The PDK used here is ASAP7 with modified .lib files: the timing, capacitance and power values were changed, while the .lef, .gds and wire RC files are unchanged. All results below are for the modified .lib, and differ from what the original PDK gives.

[config.mk]
export PLATFORM = asap7
export DESIGN_NAME = ghash_engine
export DESIGN_NICKNAME = d
export VERILOG_FILES = /design/src/rtl/ghash_engine.sv
export SDC_FILE = /design/constraint.sdc
export NUM_CORES = 2
export LEC_CHECK = 0
export ABC_CLOCK_PERIOD_IN_PS = 1040
export BC_NLDM_LIB_FILES = /design/modified/asap7sc7p5t_AO_RVT_FF_nldm_211120.lib /design/modified/asap7sc7p5t_INVBUF_RVT_FF_nldm_220122.lib /design/modified/asap7sc7p5t_OA_RVT_FF_nldm_211120.lib /design/modified/asap7sc7p5t_SIMPLE_RVT_FF_nldm_211120.lib /design/modified/asap7sc7p5t_SEQ_RVT_FF_nldm_220123.lib
export BUFFER_PORTS_ARGS = -buffer_cell BUFx2_ASAP7_75t_R
export CAP_MARGIN = 20
export CORE_MARGIN = 3
export CORE_UTILIZATION = 45
export CORNER = BC
export DETAILED_ROUTE_END_ITERATION = 7
export SLEW_MARGIN = 20
export SYNTH_ARGS = -nofsm -noshare
export SYNTH_HDL_FRONTEND = slang
export SYNTH_SLANG_ARGS = --single-unit
[constraint.sdc]
# times in ps, capacitances in fF
create_clock -name clk -period 1040 [get_ports clk]
set_clock_uncertainty 5 [all_clocks]
set_input_delay 156 -clock clk [delete_from_list [all_inputs] [get_ports clk]]
set_output_delay 156 -clock clk [all_outputs]
set_load 1 [all_outputs]
[src/rtl/ghash_engine.sv]
// Digit-serial GHASH accumulator: acc = (acc ^ X) * H in GF(2^128), DIGIT multiplier bits per cycle.
// Optional macro GHASH_ABORT_EN adds a synchronous abort input that clears the message state.
module ghash_engine #(
    parameter int unsigned DIGIT = 8
) (
    input  logic         clk,
    input  logic         rst_n,
`ifdef GHASH_ABORT_EN
    input  logic         abort,
`endif
    input  logic [127:0] h_in,
    input  logic         h_load,
    input  logic         blk_valid,
    output logic         blk_ready,
    input  logic [127:0] blk_data,
    input  logic         blk_last,
    output logic         tag_valid,
    input  logic         tag_ready,
    output logic [127:0] tag,
    output logic         busy
);

    localparam int unsigned W     = 128;
    localparam int unsigned N     = W / DIGIT;
    localparam int unsigned CNT_W = (N > 1) ? $clog2(N) : 1;
    localparam logic [W-1:0] POLY = W'(8'h87);

    typedef enum logic [1:0] {IDLE, MUL, OUT} state_t;

    state_t           state_q, state_n;
    logic [W-1:0]     h_q, acc_q, a_q, m_q, p_q;
    logic [W-1:0]     p_step, m_step;
    logic [CNT_W-1:0] cnt_q;
    logic             last_q;
    logic             accept, mul_done, tag_take, abort_c;

`ifdef GHASH_ABORT_EN
    assign abort_c = abort;
`else
    assign abort_c = 1'b0;
`endif

    // Multiply by alpha: shift toward higher powers and fold bit 127 back through the polynomial.
    function automatic logic [W-1:0] mul_alpha(input logic [W-1:0] v);
        return {v[W-2:0], 1'b0} ^ (v[W-1] ? POLY : '0);
    endfunction

    // One digit of the product: consume the DIGIT lowest unconsumed bits of a, LSB first.
    always_comb begin
        p_step = p_q;
        m_step = m_q;
        for (int unsigned j = 0; j < DIGIT; j++) begin
            if (a_q[j]) p_step = p_step ^ m_step;
            m_step = mul_alpha(m_step);
        end
    end

    always_ff @(posedge clk or negedge rst_n) begin
        if (!rst_n) state_q <= IDLE;
        else        state_q <= state_n;
    end

    always_comb begin
        state_n  = state_q;
        accept   = 1'b0;
        mul_done = 1'b0;
        tag_take = 1'b0;
        case (state_q)
            IDLE: begin
                if (blk_valid && blk_ready) begin
                    accept  = 1'b1;
                    state_n = MUL;
                end
            end
            MUL: begin
                if (cnt_q == CNT_W'(N - 1)) begin
                    mul_done = 1'b1;
                    state_n  = last_q ? OUT : IDLE;
                end
            end
            OUT: begin
                if (tag_ready) begin
                    tag_take = 1'b1;
                    state_n  = IDLE;
                end
            end
            default: state_n = IDLE;
        endcase
        // Abort wins over any handshake or completion in the same cycle.
        if (abort_c) begin
            accept   = 1'b0;
            mul_done = 1'b0;
            tag_take = 1'b0;
            state_n  = IDLE;
        end
    end

    always_ff @(posedge clk or negedge rst_n) begin
        if (!rst_n) begin
            h_q       <= '0;
            acc_q     <= '0;
            a_q       <= '0;
            m_q       <= '0;
            p_q       <= '0;
            cnt_q     <= '0;
            last_q    <= 1'b0;
            tag       <= '0;
            blk_ready <= 1'b0;
            tag_valid <= 1'b0;
            busy      <= 1'b0;
        end else begin
            if (state_q == IDLE && h_load) h_q <= h_in;

            if (accept) begin
                a_q    <= acc_q ^ blk_data;
                m_q    <= h_load ? h_in : h_q;
                p_q    <= '0;
                cnt_q  <= '0;
                last_q <= blk_last;
            end else if (state_q == MUL) begin
                a_q   <= a_q >> DIGIT;
                m_q   <= m_step;
                p_q   <= p_step;
                cnt_q <= cnt_q + CNT_W'(1);
            end

            if (abort_c || tag_take) acc_q <= '0;
            else if (mul_done)       acc_q <= p_step;

            if (mul_done && last_q) tag <= p_step;

            blk_ready <= (state_n == IDLE);
            tag_valid <= (state_n == OUT);
            busy      <= (state_n != IDLE);
        end
    end

endmodule

[asap7_excerpts/config.mk]
# Excerpt of asap7/config.mk
# A value set with ?= is a default, which the design's own settings replace.
export DONT_USE_CELLS          = *x1p*_ASAP7* *xp*_ASAP7*
export DONT_USE_CELLS          += SDF* ICG*
export IO_PLACER_H             ?= M4
export IO_PLACER_V             ?= M5
export MIN_ROUTING_LAYER       ?= M2
export MIN_CLK_ROUTING_LAYER   ?= M4
export MAX_ROUTING_LAYER       ?= M7
[asap7_excerpts/tech.lef]
# Excerpt of asap7/lef/asap7_tech_1x_201209.lef
LAYER M1
  TYPE ROUTING ;
  DIRECTION VERTICAL ;
  PITCH 0.036 ;
  WIDTH 0.018 ;
END M1
LAYER M2
  TYPE ROUTING ;
  DIRECTION HORIZONTAL ;
  WIDTH 0.018 ;
  PITCH 0.045 0.036 ;
END M2
LAYER M3
  TYPE ROUTING ;
  DIRECTION VERTICAL ;
  PITCH 0.036 ;
  WIDTH 0.018 ;
END M3
LAYER M4
  TYPE ROUTING ;
  DIRECTION HORIZONTAL ;
  PITCH 0.048 ;
  WIDTH 0.024 ;
END M4
LAYER M5
  TYPE ROUTING ;
  DIRECTION VERTICAL ;
  PITCH 0.048 ;
  WIDTH 0.024 ;
END M5
LAYER M6
  TYPE ROUTING ;
  DIRECTION HORIZONTAL ;
  PITCH 0.064 ;
  WIDTH 0.032 ;
END M6
LAYER M7
  TYPE ROUTING ;
  DIRECTION VERTICAL ;
  PITCH 0.064 ;
  WIDTH 0.032 ;
  TYPE ROUTING ;
  DIRECTION VERTICAL ;
END M7
# Excerpt of asap7/lef/asap7sc7p5t_28_R_1x_220121a.lef
SITE asap7sc7p5t
  CLASS CORE ;
  SIZE 0.054 BY 0.270 ;
END asap7sc7p5t
[asap7_excerpts/setRC.tcl]
# Excerpt of asap7/setRC.tcl
# Resistance in kohm and capacitance in fF, per um of wire. Final timing uses extracted values instead.
set_layer_rc -layer M2 -resistance 4.62311E-02 -capacitance 1.84542E-01
set_layer_rc -layer M3 -resistance 3.63251E-02 -capacitance 1.53955E-01
set_layer_rc -layer M4 -resistance 2.03083E-02 -capacitance 1.89434E-01
set_layer_rc -layer M5 -resistance 1.93005E-02 -capacitance 1.71593E-01
set_layer_rc -layer M6 -resistance 1.18619E-02 -capacitance 1.76146E-01
set_layer_rc -layer M7 -resistance 1.25311E-02 -capacitance 1.47030E-01
set_wire_rc -signal -resistance 3.23151E-02 -capacitance 1.73323E-01
set_wire_rc -clock -resistance 5.13971E-02 -capacitance 1.44549E-01
[asap7_excerpts/modified/cells.lib]
/* modified .lib (not the original values) */
/* Excerpt of the modified library that the flow read. Cells: for some kinds of gate, the type with
   the most total area after synthesis. It also covers part of the worst setup path after synthesis.
   Some of that path's arcs have their delay table, with only the index points near the path's slews
   and loads. Of an arc's conditions, only those that set its delay on the path are kept. Further
   tables are examples, with their first few index points only. Units and nominal conditions, the
   same in each file, are given once. Other cells, attributes and tables are omitted. */
/* /design/modified/asap7sc7p5t_AO_RVT_FF_nldm_211120.lib (modified) */
library (asap7sc7p5t_AO_RVT_FF_nldm_211120) {
  delay_model : table_lookup;
  capacitive_load_unit (1,ff);
  leakage_power_unit : "1pW";
  time_unit : "1ps";
  voltage_unit : "1V";
  nom_voltage : 0.77;
  lu_table_template (delay_template_7x7_x1) {
    variable_1 : input_net_transition;
    variable_2 : total_output_net_capacitance;
  }
  cell (AO21x1_ASAP7_75t_R) {
    area : 0.08748;
    leakage_power () {
      value : 45.9285;
    }
    pin (Y) {
      direction : output;
      function : "(A1 * A2) + (B)";
      max_capacitance : 46.08;
      timing () {
        related_pin : "B";
        timing_sense : positive_unate;
        timing_type : combinational;
        when : "(!A1 * A2)";
        cell_rise (delay_template_7x7_x1) {
          index_1 ("20, 40, 80");
          index_2 ("0.72, 1.44, 2.88");
          values ( \
            "21.6276, 24.9604, 31.113", \
            "26.0321, 29.3795, 35.5184", \
            "31.5078, 34.993, 41.2112" \
          );
        }
      }
    }
    pin (A1) {
      direction : input;
      capacitance : 0.824611;
    }
    pin (A2) {
      direction : input;
      capacitance : 0.84345;
    }
    pin (B) {
      direction : input;
      capacitance : 0.843836;
    }
  }
}
/* /design/modified/asap7sc7p5t_INVBUF_RVT_FF_nldm_220122.lib (modified) */
library (asap7sc7p5t_INVBUF_RVT_FF_nldm_211120) {
  lu_table_template (delay_template_7x7_x1) {
    variable_1 : input_net_transition;
    variable_2 : total_output_net_capacitance;
  }
  cell (BUFx2_ASAP7_75t_R) {
    area : 0.0729;
    leakage_power () {
      value : 49.5778;
    }
    pin (Y) {
      direction : output;
      function : "A";
      max_capacitance : 92.16;
      timing () {
        related_pin : "A";
        timing_sense : positive_unate;
        timing_type : combinational;
        cell_fall (delay_template_7x7_x1) {
          index_1 ("5, 10, 20, 40");
          index_2 ("5.76, 11.52, 23.04");
          values ( \
            "26.4126, 35.8537, 54.1575", \
            "28.6026, 38.0408, 56.3649", \
            "32.8689, 42.2498, 60.5638", \
            "39.6867, 49.1908, 67.5282" \
          );
        }
      }
    }
    pin (A) {
      direction : input;
      capacitance : 0.657828;
    }
  }
  cell (INVx1_ASAP7_75t_R) {
    area : 0.04374;
    leakage_power () {
      value : 15.6558;
    }
    pin (Y) {
      direction : output;
      function : "!A";
      max_capacitance : 46.08;
      timing () {
        related_pin : "A";
        timing_sense : negative_unate;
        timing_type : combinational;
        cell_fall (delay_template_7x7_x1) {
          index_1 ("5, 10, 20");
          index_2 ("0.72, 1.44");
          values ( \
            "4.69356, 6.37879", \
            "5.91043, 7.93671", \
            "7.4414, 10.1602" \
          );
        }
      }
    }
    pin (A) {
      direction : input;
      capacitance : 0.74525;
    }
  }
}
/* /design/modified/asap7sc7p5t_OA_RVT_FF_nldm_211120.lib (modified) */
library (asap7sc7p5t_OA_RVT_FF_nldm_211120) {
  lu_table_template (delay_template_7x7_x1) {
    variable_1 : input_net_transition;
    variable_2 : total_output_net_capacitance;
  }
  cell (OAI21x1_ASAP7_75t_R) {
    area : 0.11664;
    leakage_power () {
      value : 84.2486;
    }
    pin (Y) {
      direction : output;
      function : "(!A1 * !A2) + (!B)";
      max_capacitance : 46.08;
    }
    pin (A1) {
      direction : input;
      capacitance : 1.59858;
    }
    pin (A2) {
      direction : input;
      capacitance : 1.39181;
    }
    pin (B) {
      direction : input;
      capacitance : 1.77877;
    }
  }
  cell (OAI22x1_ASAP7_75t_R) {
    area : 0.1458;
    pin (Y) {
      direction : output;
      function : "(!A1 * !A2) + (!B1 * !B2)";
      max_capacitance : 46.08;
      timing () {
        related_pin : "B2";
        timing_sense : negative_unate;
        timing_type : combinational;
        when : "(A1 * A2 * !B1)";
        cell_rise (delay_template_7x7_x1) {
          index_1 ("40, 80, 160");
          index_2 ("0.72, 1.44");
          values ( \
            "28.4401, 33.0827", \
            "37.69, 43.5431", \
            "51.241, 58.5441" \
          );
        }
      }
    }
    pin (A1) {
      direction : input;
      capacitance : 1.54496;
    }
    pin (A2) {
      direction : input;
      capacitance : 1.7224;
    }
    pin (B1) {
      direction : input;
      capacitance : 1.42466;
    }
    pin (B2) {
      direction : input;
      capacitance : 1.61155;
    }
  }
}
/* /design/modified/asap7sc7p5t_SIMPLE_RVT_FF_nldm_211120.lib (modified) */
library (asap7sc7p5t_SIMPLE_RVT_FF_nldm_250407) {
  lu_table_template (delay_template_7x7) {
    variable_1 : input_net_transition;
    variable_2 : total_output_net_capacitance;
  }
  power_lut_template (power_template_7x7) {
    variable_1 : input_transition_time;
    variable_2 : total_output_net_capacitance;
  }
  cell (AND2x2_ASAP7_75t_R) {
    area : 0.08748;
    cell_leakage_power : 42.9531;
    leakage_power () {
      value : 42.9531;
    }
    pin (Y) {
      direction : output;
      function : "(A * B)";
      max_capacitance : 92.16;
      timing () {
        related_pin : "A";
        timing_sense : positive_unate;
        timing_type : combinational;
        cell_rise (delay_template_7x7) {
          index_1 ("5, 10, 20");
          index_2 ("1.44, 2.88");
          values ( \
            "16.419, 19.2304", \
            "17.5149, 20.3236", \
            "19.4708, 22.2944" \
          );
        }
      }
    }
    pin (A) {
      direction : input;
      capacitance : 0.661667;
    }
    pin (B) {
      direction : input;
      capacitance : 0.675103;
    }
  }
  cell (NAND2x1_ASAP7_75t_R) {
    area : 0.08748;
    cell_leakage_power : 40.8928;
    leakage_power () {
      value : 40.8928;
    }
    pin (Y) {
      direction : output;
      function : "(!A) + (!B)";
      max_capacitance : 46.08;
      timing () {
        related_pin : "A";
        timing_sense : negative_unate;
        timing_type : combinational;
        cell_rise (delay_template_7x7) {
          index_1 ("5, 10");
          index_2 ("0.72, 1.44");
          values ( \
            "14.6568, 18.4411", \
            "17.7546, 21.5615" \
          );
        }
      }
    }
    pin (A) {
      direction : input;
      capacitance : 1.2732;
    }
    pin (B) {
      direction : input;
      capacitance : 1.27505;
    }
  }
  cell (NOR2x1_ASAP7_75t_R) {
    area : 0.08748;
    cell_leakage_power : 45.4142;
    leakage_power () {
      value : 45.4142;
    }
    pin (Y) {
      direction : output;
      function : "(!A * !B)";
      max_capacitance : 46.08;
      timing () {
        related_pin : "A";
        timing_sense : negative_unate;
        timing_type : combinational;
        cell_rise (delay_template_7x7) {
          index_1 ("5, 10, 20");
          index_2 ("0.72, 1.44");
          values ( \
            "10.4339, 13.3389", \
            "12.3081, 15.3058", \
            "14.7226, 18.2967" \
          );
        }
      }
      internal_power () {
        related_pin : "B";
        rise_power (power_template_7x7) {
          index_1 ("5, 10, 20");
          index_2 ("0.72, 1.44, 2.88");
          values ( \
            "0.576949, 0.590283, 0.601006", \
            "0.562125, 0.573182, 0.587754", \
            "0.559505, 0.565116, 0.574409" \
          );
        }
      }
    }
    pin (A) {
      direction : input;
      capacitance : 1.19838;
    }
    pin (B) {
      direction : input;
      capacitance : 1.21461;
    }
  }
  cell (OR2x2_ASAP7_75t_R) {
    area : 0.08748;
    cell_leakage_power : 69.4194;
    leakage_power () {
      value : 69.4194;
    }
    pin (Y) {
      direction : output;
      function : "(A) + (B)";
      max_capacitance : 92.16;
    }
    pin (A) {
      direction : input;
      capacitance : 0.780802;
    }
    pin (B) {
      direction : input;
      capacitance : 0.777977;
    }
  }
  cell (OR4x1_ASAP7_75t_R) {
    area : 0.10206;
    pin (Y) {
      direction : output;
      function : "(A) + (B) + (C) + (D)";
      max_capacitance : 46.08;
      timing () {
        related_pin : "D";
        timing_sense : positive_unate;
        timing_type : combinational;
        cell_fall (delay_template_7x7) {
          index_1 ("5, 10");
          index_2 ("0.72, 1.44, 2.88");
          values ( \
            "33.8849, 37.7123, 43.9726", \
            "34.9423, 38.7668, 45.0205" \
          );
        }
      }
    }
    pin (A) {
      direction : input;
      capacitance : 0.893425;
    }
    pin (B) {
      direction : input;
      capacitance : 0.834557;
    }
    pin (C) {
      direction : input;
      capacitance : 0.832774;
    }
    pin (D) {
      direction : input;
      capacitance : 0.857402;
    }
  }
  cell (TIEHIx1_ASAP7_75t_R) {
    area : 0.04374;
    cell_leakage_power : 0.882143;
    leakage_power () {
      value : 0.882143;
    }
    pin (H) {
      direction : output;
      function : "1";
    }
  }
  cell (XNOR2x2_ASAP7_75t_R) {
    area : 0.16038;
    cell_leakage_power : 75.6389;
    leakage_power () {
      value : 75.6389;
    }
    pin (Y) {
      direction : output;
      function : "(A * B) + (!A * !B)";
      max_capacitance : 92.16;
      timing () {
        related_pin : "A";
        timing_sense : non_unate;
        timing_type : combinational;
        cell_rise (delay_template_7x7) {
          index_1 ("5, 10, 20");
          index_2 ("1.44, 2.88");
          values ( \
            "32.1397, 35.6542", \
            "33.9306, 37.4534", \
            "37.065, 40.5833" \
          );
        }
      }
      internal_power () {
        related_pin : "B";
        rise_power (power_template_7x7) {
          index_1 ("5, 10, 20");
          index_2 ("1.44, 2.88");
          values ( \
            "1.88345, 1.91318", \
            "1.86546, 1.8934", \
            "1.85455, 1.88306" \
          );
        }
      }
    }
    pin (A) {
      direction : input;
      capacitance : 1.21211;
    }
    pin (B) {
      direction : input;
      capacitance : 1.13606;
    }
  }
}
/* /design/modified/asap7sc7p5t_SEQ_RVT_FF_nldm_220123.lib (modified) */
library (asap7sc7p5t_SEQ_RVT_FF_nldm_220123) {
  lu_table_template (delay_template_7x7) {
    variable_1 : input_net_transition;
    variable_2 : total_output_net_capacitance;
  }
  power_lut_template (passive_power_template_7x1) {
    variable_1 : input_transition_time;
  }
  cell (DFFASRHQNx1_ASAP7_75t_R) {
    area : 0.37908;
    leakage_power () {
      value : 150.63;
    }
    pin (QN) {
      direction : output;
      function : "IQN";
      max_capacitance : 46.08;
      timing () {
        related_pin : "CLK";
        timing_sense : non_unate;
        timing_type : rising_edge;
        cell_rise (delay_template_7x7) {
          index_1 ("5, 10, 20");
          index_2 ("0.72, 1.44, 2.88");
          values ( \
            "54.677, 59.9042, 68.532", \
            "56.9193, 62.1615, 70.7934", \
            "60.9269, 66.1696, 74.8008" \
          );
        }
      }
    }
    pin (CLK) {
      direction : input;
      capacitance : 0.568562;
      internal_power () {
        when : "(!D * !RESETN * !SETN * !QN)";
        rise_power (passive_power_template_7x1) {
          index_1 ("5, 10");
          values ( \
            "0.30105, 0.296694" \
          );
        }
      }
    }
    pin (D) {
      direction : input;
      capacitance : 0.704475;
    }
    pin (RESETN) {
      direction : input;
      capacitance : 0.907287;
    }
    pin (SETN) {
      direction : input;
      capacitance : 1.31584;
    }
    ff (IQN,IQNN) {
      clear : "!SETN";
      clocked_on : "CLK";
      next_state : "!D";
      preset : "!RESETN";
    }
  }
}
Results with the modified .lib:
Cells and area after synthesis, for the excerpt's cell types
- instances and area (library cell ; count ; area (µm²)):
    DFFASRHQNx1 ; 777 ; 294.545
    XNOR2x2 ; 588 ; 94.303
    NOR2x1 ; 730 ; 63.860
    OAI21x1 ; 379 ; 44.207
    BUFx2 ; 323 ; 23.547
    NAND2x1 ; 251 ; 21.957
    OR2x2 ; 250 ; 21.870
    OAI22x1 ; 133 ; 19.391
    AO21x1 ; 144 ; 12.597
    INVx1 ; 150 ; 6.561
    AND2x2 ; 9 ; 0.787
    OR4x1 ; 2 ; 0.204
    TIEHIx1 ; 1 ; 0.044
    other types (20) ; 1591 ; 224.561
    total ; 5328 ; 828.436

Cell delays on the worst setup path before layout
OpenSTA, ideal clock, no wires.
- path type: input-to-reg
- arrival at the input port: 156.0 ps
- arc by arc (library cell ; arc ; transitions ; input slew (ps) ; fanout ; load capacitance (fF) ; cell delay (ps) ; arrival at the output (ps)):
    INVx1 ; A->Y ; rise->fall ; 0.0 ; 1 ; 0.86 ; 3.7 ; 159.7
    OR4x1 ; D->Y ; fall->fall ; 4.8 ; 1 ; 0.66 ; 33.5 ; 193.2
    BUFx2 ; A->Y ; fall->fall ; 13.1 ; 8 ; 5.83 ; 30.0 ; 223.3
    BUFx2 ; A->Y ; fall->fall ; 23.8 ; 10 ; 7.76 ; 37.4 ; 260.7
    BUFx2 ; A->Y ; fall->fall ; 30.4 ; 10 ; 15.82 ; 52.7 ; 313.4
    OAI22x1 ; B2->Y ; fall->rise ; 57.1 ; 1 ; 0.83 ; 33.2 ; 346.6
    AO21x1 ; B->Y ; rise->rise ; 40.9 ; 1 ; 0.70 ; 26.1 ; 372.7
- arrival time: 372.7 ps
- data required time: 1012.5 ps
- slack: 639.8 ps

Results with the modified .lib:
==> flow_summary.json <==
{
  "status": "finished with violations",
  "violations": "slew limit",
  "hpwl_um": 14260,
  "num_rows": 158,
  "htreeDepth": 2,
  "nFillCells": 9345,
  "cts_setup_buffers": 0,
  "synth_top_area_share": 0.3555,
  "maxCapViolCount": 0,
  "postLayoutCoreUtil": 0.4915,
  "crit_type": "reg -> reg",
  "fin_crit_ps": 646.2,
  "cts_buffers": 43,
  "synth_comb_area_leader": "XOR/XNOR gates",
  "clk_pin_slew_worst_paths_ps": 24,
  "wl_per_cell_um": 3.102,
  "synthCells": 5328,
  "syn-cell-area_um2": 828.4,
  "synth_compound_area_frac": 0.1689,
  "synth_area_per_cell_um2": 0.1555,
  "crit_path_end_kind": "register",
  "internal-power_mw": 6.410,
  "power.share.switching": 0.4273,
  "rsz0062_at_grt": "false",
  "fin_nets": 6431,
  "seq_area_frac_synth": 0.3555,
  "clk_path_buf_depth": 3,
  "insertion_delay_ps": 110,
  "synth_top_area_cell": "DFFASRHQNx1",
  "required_ps": 1111,
  "yosys_register_bits": 777,
  "grt_pass1_wl_um": 29770,
  "finalMaxSlewViolations": 15,
  "startpoint_type": "register",
  "setup_viol": 0,
  "drt_first_pass_iters": 4,
  "numPortBuffers": 392,
  "die_y_um": 48.91,
  "ys_warn_count": 1,
  "grt-ovfl-total": 0,
  "drive_above_1_share": 0.3610,
  "grt_pass1_vias": 45080,
  "drtIter0Drc": 1063,
  "synth_simple_gate_area_frac": 0.1785,
  "area_growth_pct": 8.525,
  "yosysUniqueCellTypes": 33,
  "gp_congestion": 0.5668,
  "cts_tree": "done",
  "initial_core_util": 0.4529,
  "hold_slack_ps": 44.50,
  "antenna_cells_inserted": 0,
  "finalSetupTns_ps": 0,
  "hold_viol_final": 0,
  "powerDensity_mw_per_mm2": 12450,
  "multi_input_area_um2": 482.6,
  "core_mm2": 0.001829,
  "timing.fmax_mhz": 1548,
  "relSlewSlack": -0.04603,
  "clock_power_share": 0.098,
  "holdBufCountCts": 0,
  "dieArea_mm2": 0.002392,
  "crit_top_cell": "BUFx3",
  "clkSinkCount": 777,
  "postRouteWirelength_um": 20470,
  "clockRootBuffer": "BUFx16f",
  "grt_max_degree": 97,
  "path_cells": "INVx1 > NAND2x2 > BUFx3 > OR2x6 > BUFx3 > BUFx3 > BUFx3 > OAI22x1",
  "synth_xor_area_frac": 0.2346,
  "peakVddDrop_mv": 4.675,
  "slowest_stage": "DFFASRHQNx1",
  "worst_pin_slew_ps": 334.7,
  "comb_power_share": 0.675,
  "cp.arrival_ps": 717,
  "track_usage": 0.09986,
  "vias": 50930,
  "viasPerCell": 7.718,
  "power_switching_mw": 4.782,
  "min_period_over_period": 0.6213,
  "yosys-top-cells-area": "DFFASRHQNx1 (36%), XNOR2x2 (11%), XNOR2x1 (9.5%), NOR2x1 (7.7%), OAI21x1 (5.3%)",
  "layout_common_cells": "DFFASRHQNx1 (777), TIEHIx1 (777), NOR2x1 (730)",
  "p_leak_nw": 328.6,
  "drc": 0,
  "die_x_um": 48.91,
  "crit_path_max_fanout": 30,
  "regArea_um2": 294.5,
  "rrSetupSlack_ps": 394,
  "pin_count": 393,
  "seqPwrFrac": 0.227,
  "synthAdderAreaFrac": 0,
  "power_mw": 11.19,
  "max_stage_delay_ps": 83,
  "hold_path_class": "in -> async",
  "ant_nets": 0,
  "ctsResizeCount": 0
}
final cells by class:
| type | count | area share |
|---|---|---|
| multi-input combinational | 3913 | 0.5367 |
| sequential | 777 | 0.3276 |
| timing repair buffer | 507 | 0.04943 |
| tie | 777 | 0.03780 |
| clock buffer | 64 | 0.02518 |
| tap | 396 | 0.01284 |
| inverter | 150 | 0.007298 |
| clock inverter | 15 | 0.003081 |
cell families (layout without fill, tap and decap cells):
| kind of cell | after synthesis | count (layout) |
|---|---|---|
| simple gates | 1571 | 1571 |
| compound gates | 1171 | 1171 |
| xor+xnor | 1171 | 1171 |
| flops | 777 | 777 |
| buf+inv | 637 | 736 |
| other cells | 1 | 777 |
state kept, by name, summed over array words and instances (netlist names):
| signal | flops |
|---|---|
| a_q | 128 |
| acc_q | 128 |
| blk_ready | 1 |
| busy | 1 |
| cnt_q | 4 |
| h_q | 128 |
| last_q | 1 |
| m_q | 128 |
| p_q | 128 |
| state_q | 2 |
| tag | 128 |
power groups by stage:
stage,Clock [mW],Combinational [mW],Sequential [mW]
final,1.10,7.55,2.54
after global routing,1.14,7.78,2.58
after CTS,1.11,7.54,2.54
after detailed placement,0,7.53,2.57
after global placement,0,7.50,2.56
after floorplan,0,7.27,2.03
layer usage:
| layer | global-route usage | up-vias | routed length, um |
|---|---|---|---|
| M1 | - | 17330 | - |
| M2 | 0.2401 | 30620 | 7948 |
| M3 | 0.2004 | 2639 | 9979 |
| M4 | 0.02619 | 338 | 1899 |
| M5 | 0.02060 | 4 | 644 |
| M6 | 0 | 0 | 0 |
| M7 | 0 | - | 0 |
worst paths after layout:
path                                 startpoint                    end  depth (start not counted)
hold reg to reg             a_q[15]$_DFFE_PN0P_    a_q[15]$_DFFE_PN0P_                          1
max in group asynchronous                 rst_n    h_q[82]$_DFFE_PN0P_                          4
setup / recovery           state_q[0]$_DFF_PN0_  acc_q[76]$_DFFE_PN0P_                          8
min in group clk            a_q[15]$_DFFE_PN0P_    a_q[15]$_DFFE_PN0P_                          1
setup reg to reg           state_q[0]$_DFF_PN0_  acc_q[76]$_DFFE_PN0P_                          8
hold / removal                            rst_n    tag[49]$_DFFE_PN0P_                          1
critical path, delay by kind of cell (launching register included):
| family | cells | cell delay [ps] |
|---|---|---|
| buffers and inverters | 5 | 309 |
| flip-flops | 1 | 83 |
| AO/OA/AOI/OAI | 1 | 47 |
| AND/OR/NAND/NOR | 2 | 80 |
stage by stage:
stage / worst slack (ps) / area [um^2] / instances
after floorplan: 639.8 / 862.4 / 6104
after global placement: 405.0 / 869.6 / 6507
after detailed placement: 404.6 / 869.6 / 6507
after CTS: 411.9 / 895.0 / 6586
after global routing: 384.2 / 899.1 / 6599
final: 393.8 / 899.1 / 6599
cells in the mapped netlist (all sizes together):
library cell,instances
AO21,144
AOI211,1
XOR2,132
DFFASRHQN,777
AND3,2
OAI21,379
OR4,2
XNOR2,1039
OA22,233
NOR2,908
AO22,2
AO221,15
AND2,9
AND4,1
INV,150
OAI22,133
AOI21,6
OR2,250
OA211,7
TIEHI,1
OA21,251
NAND2,251
BUF,487
OR3,148
Note: power is estimated with default switching activity, not from simulation.
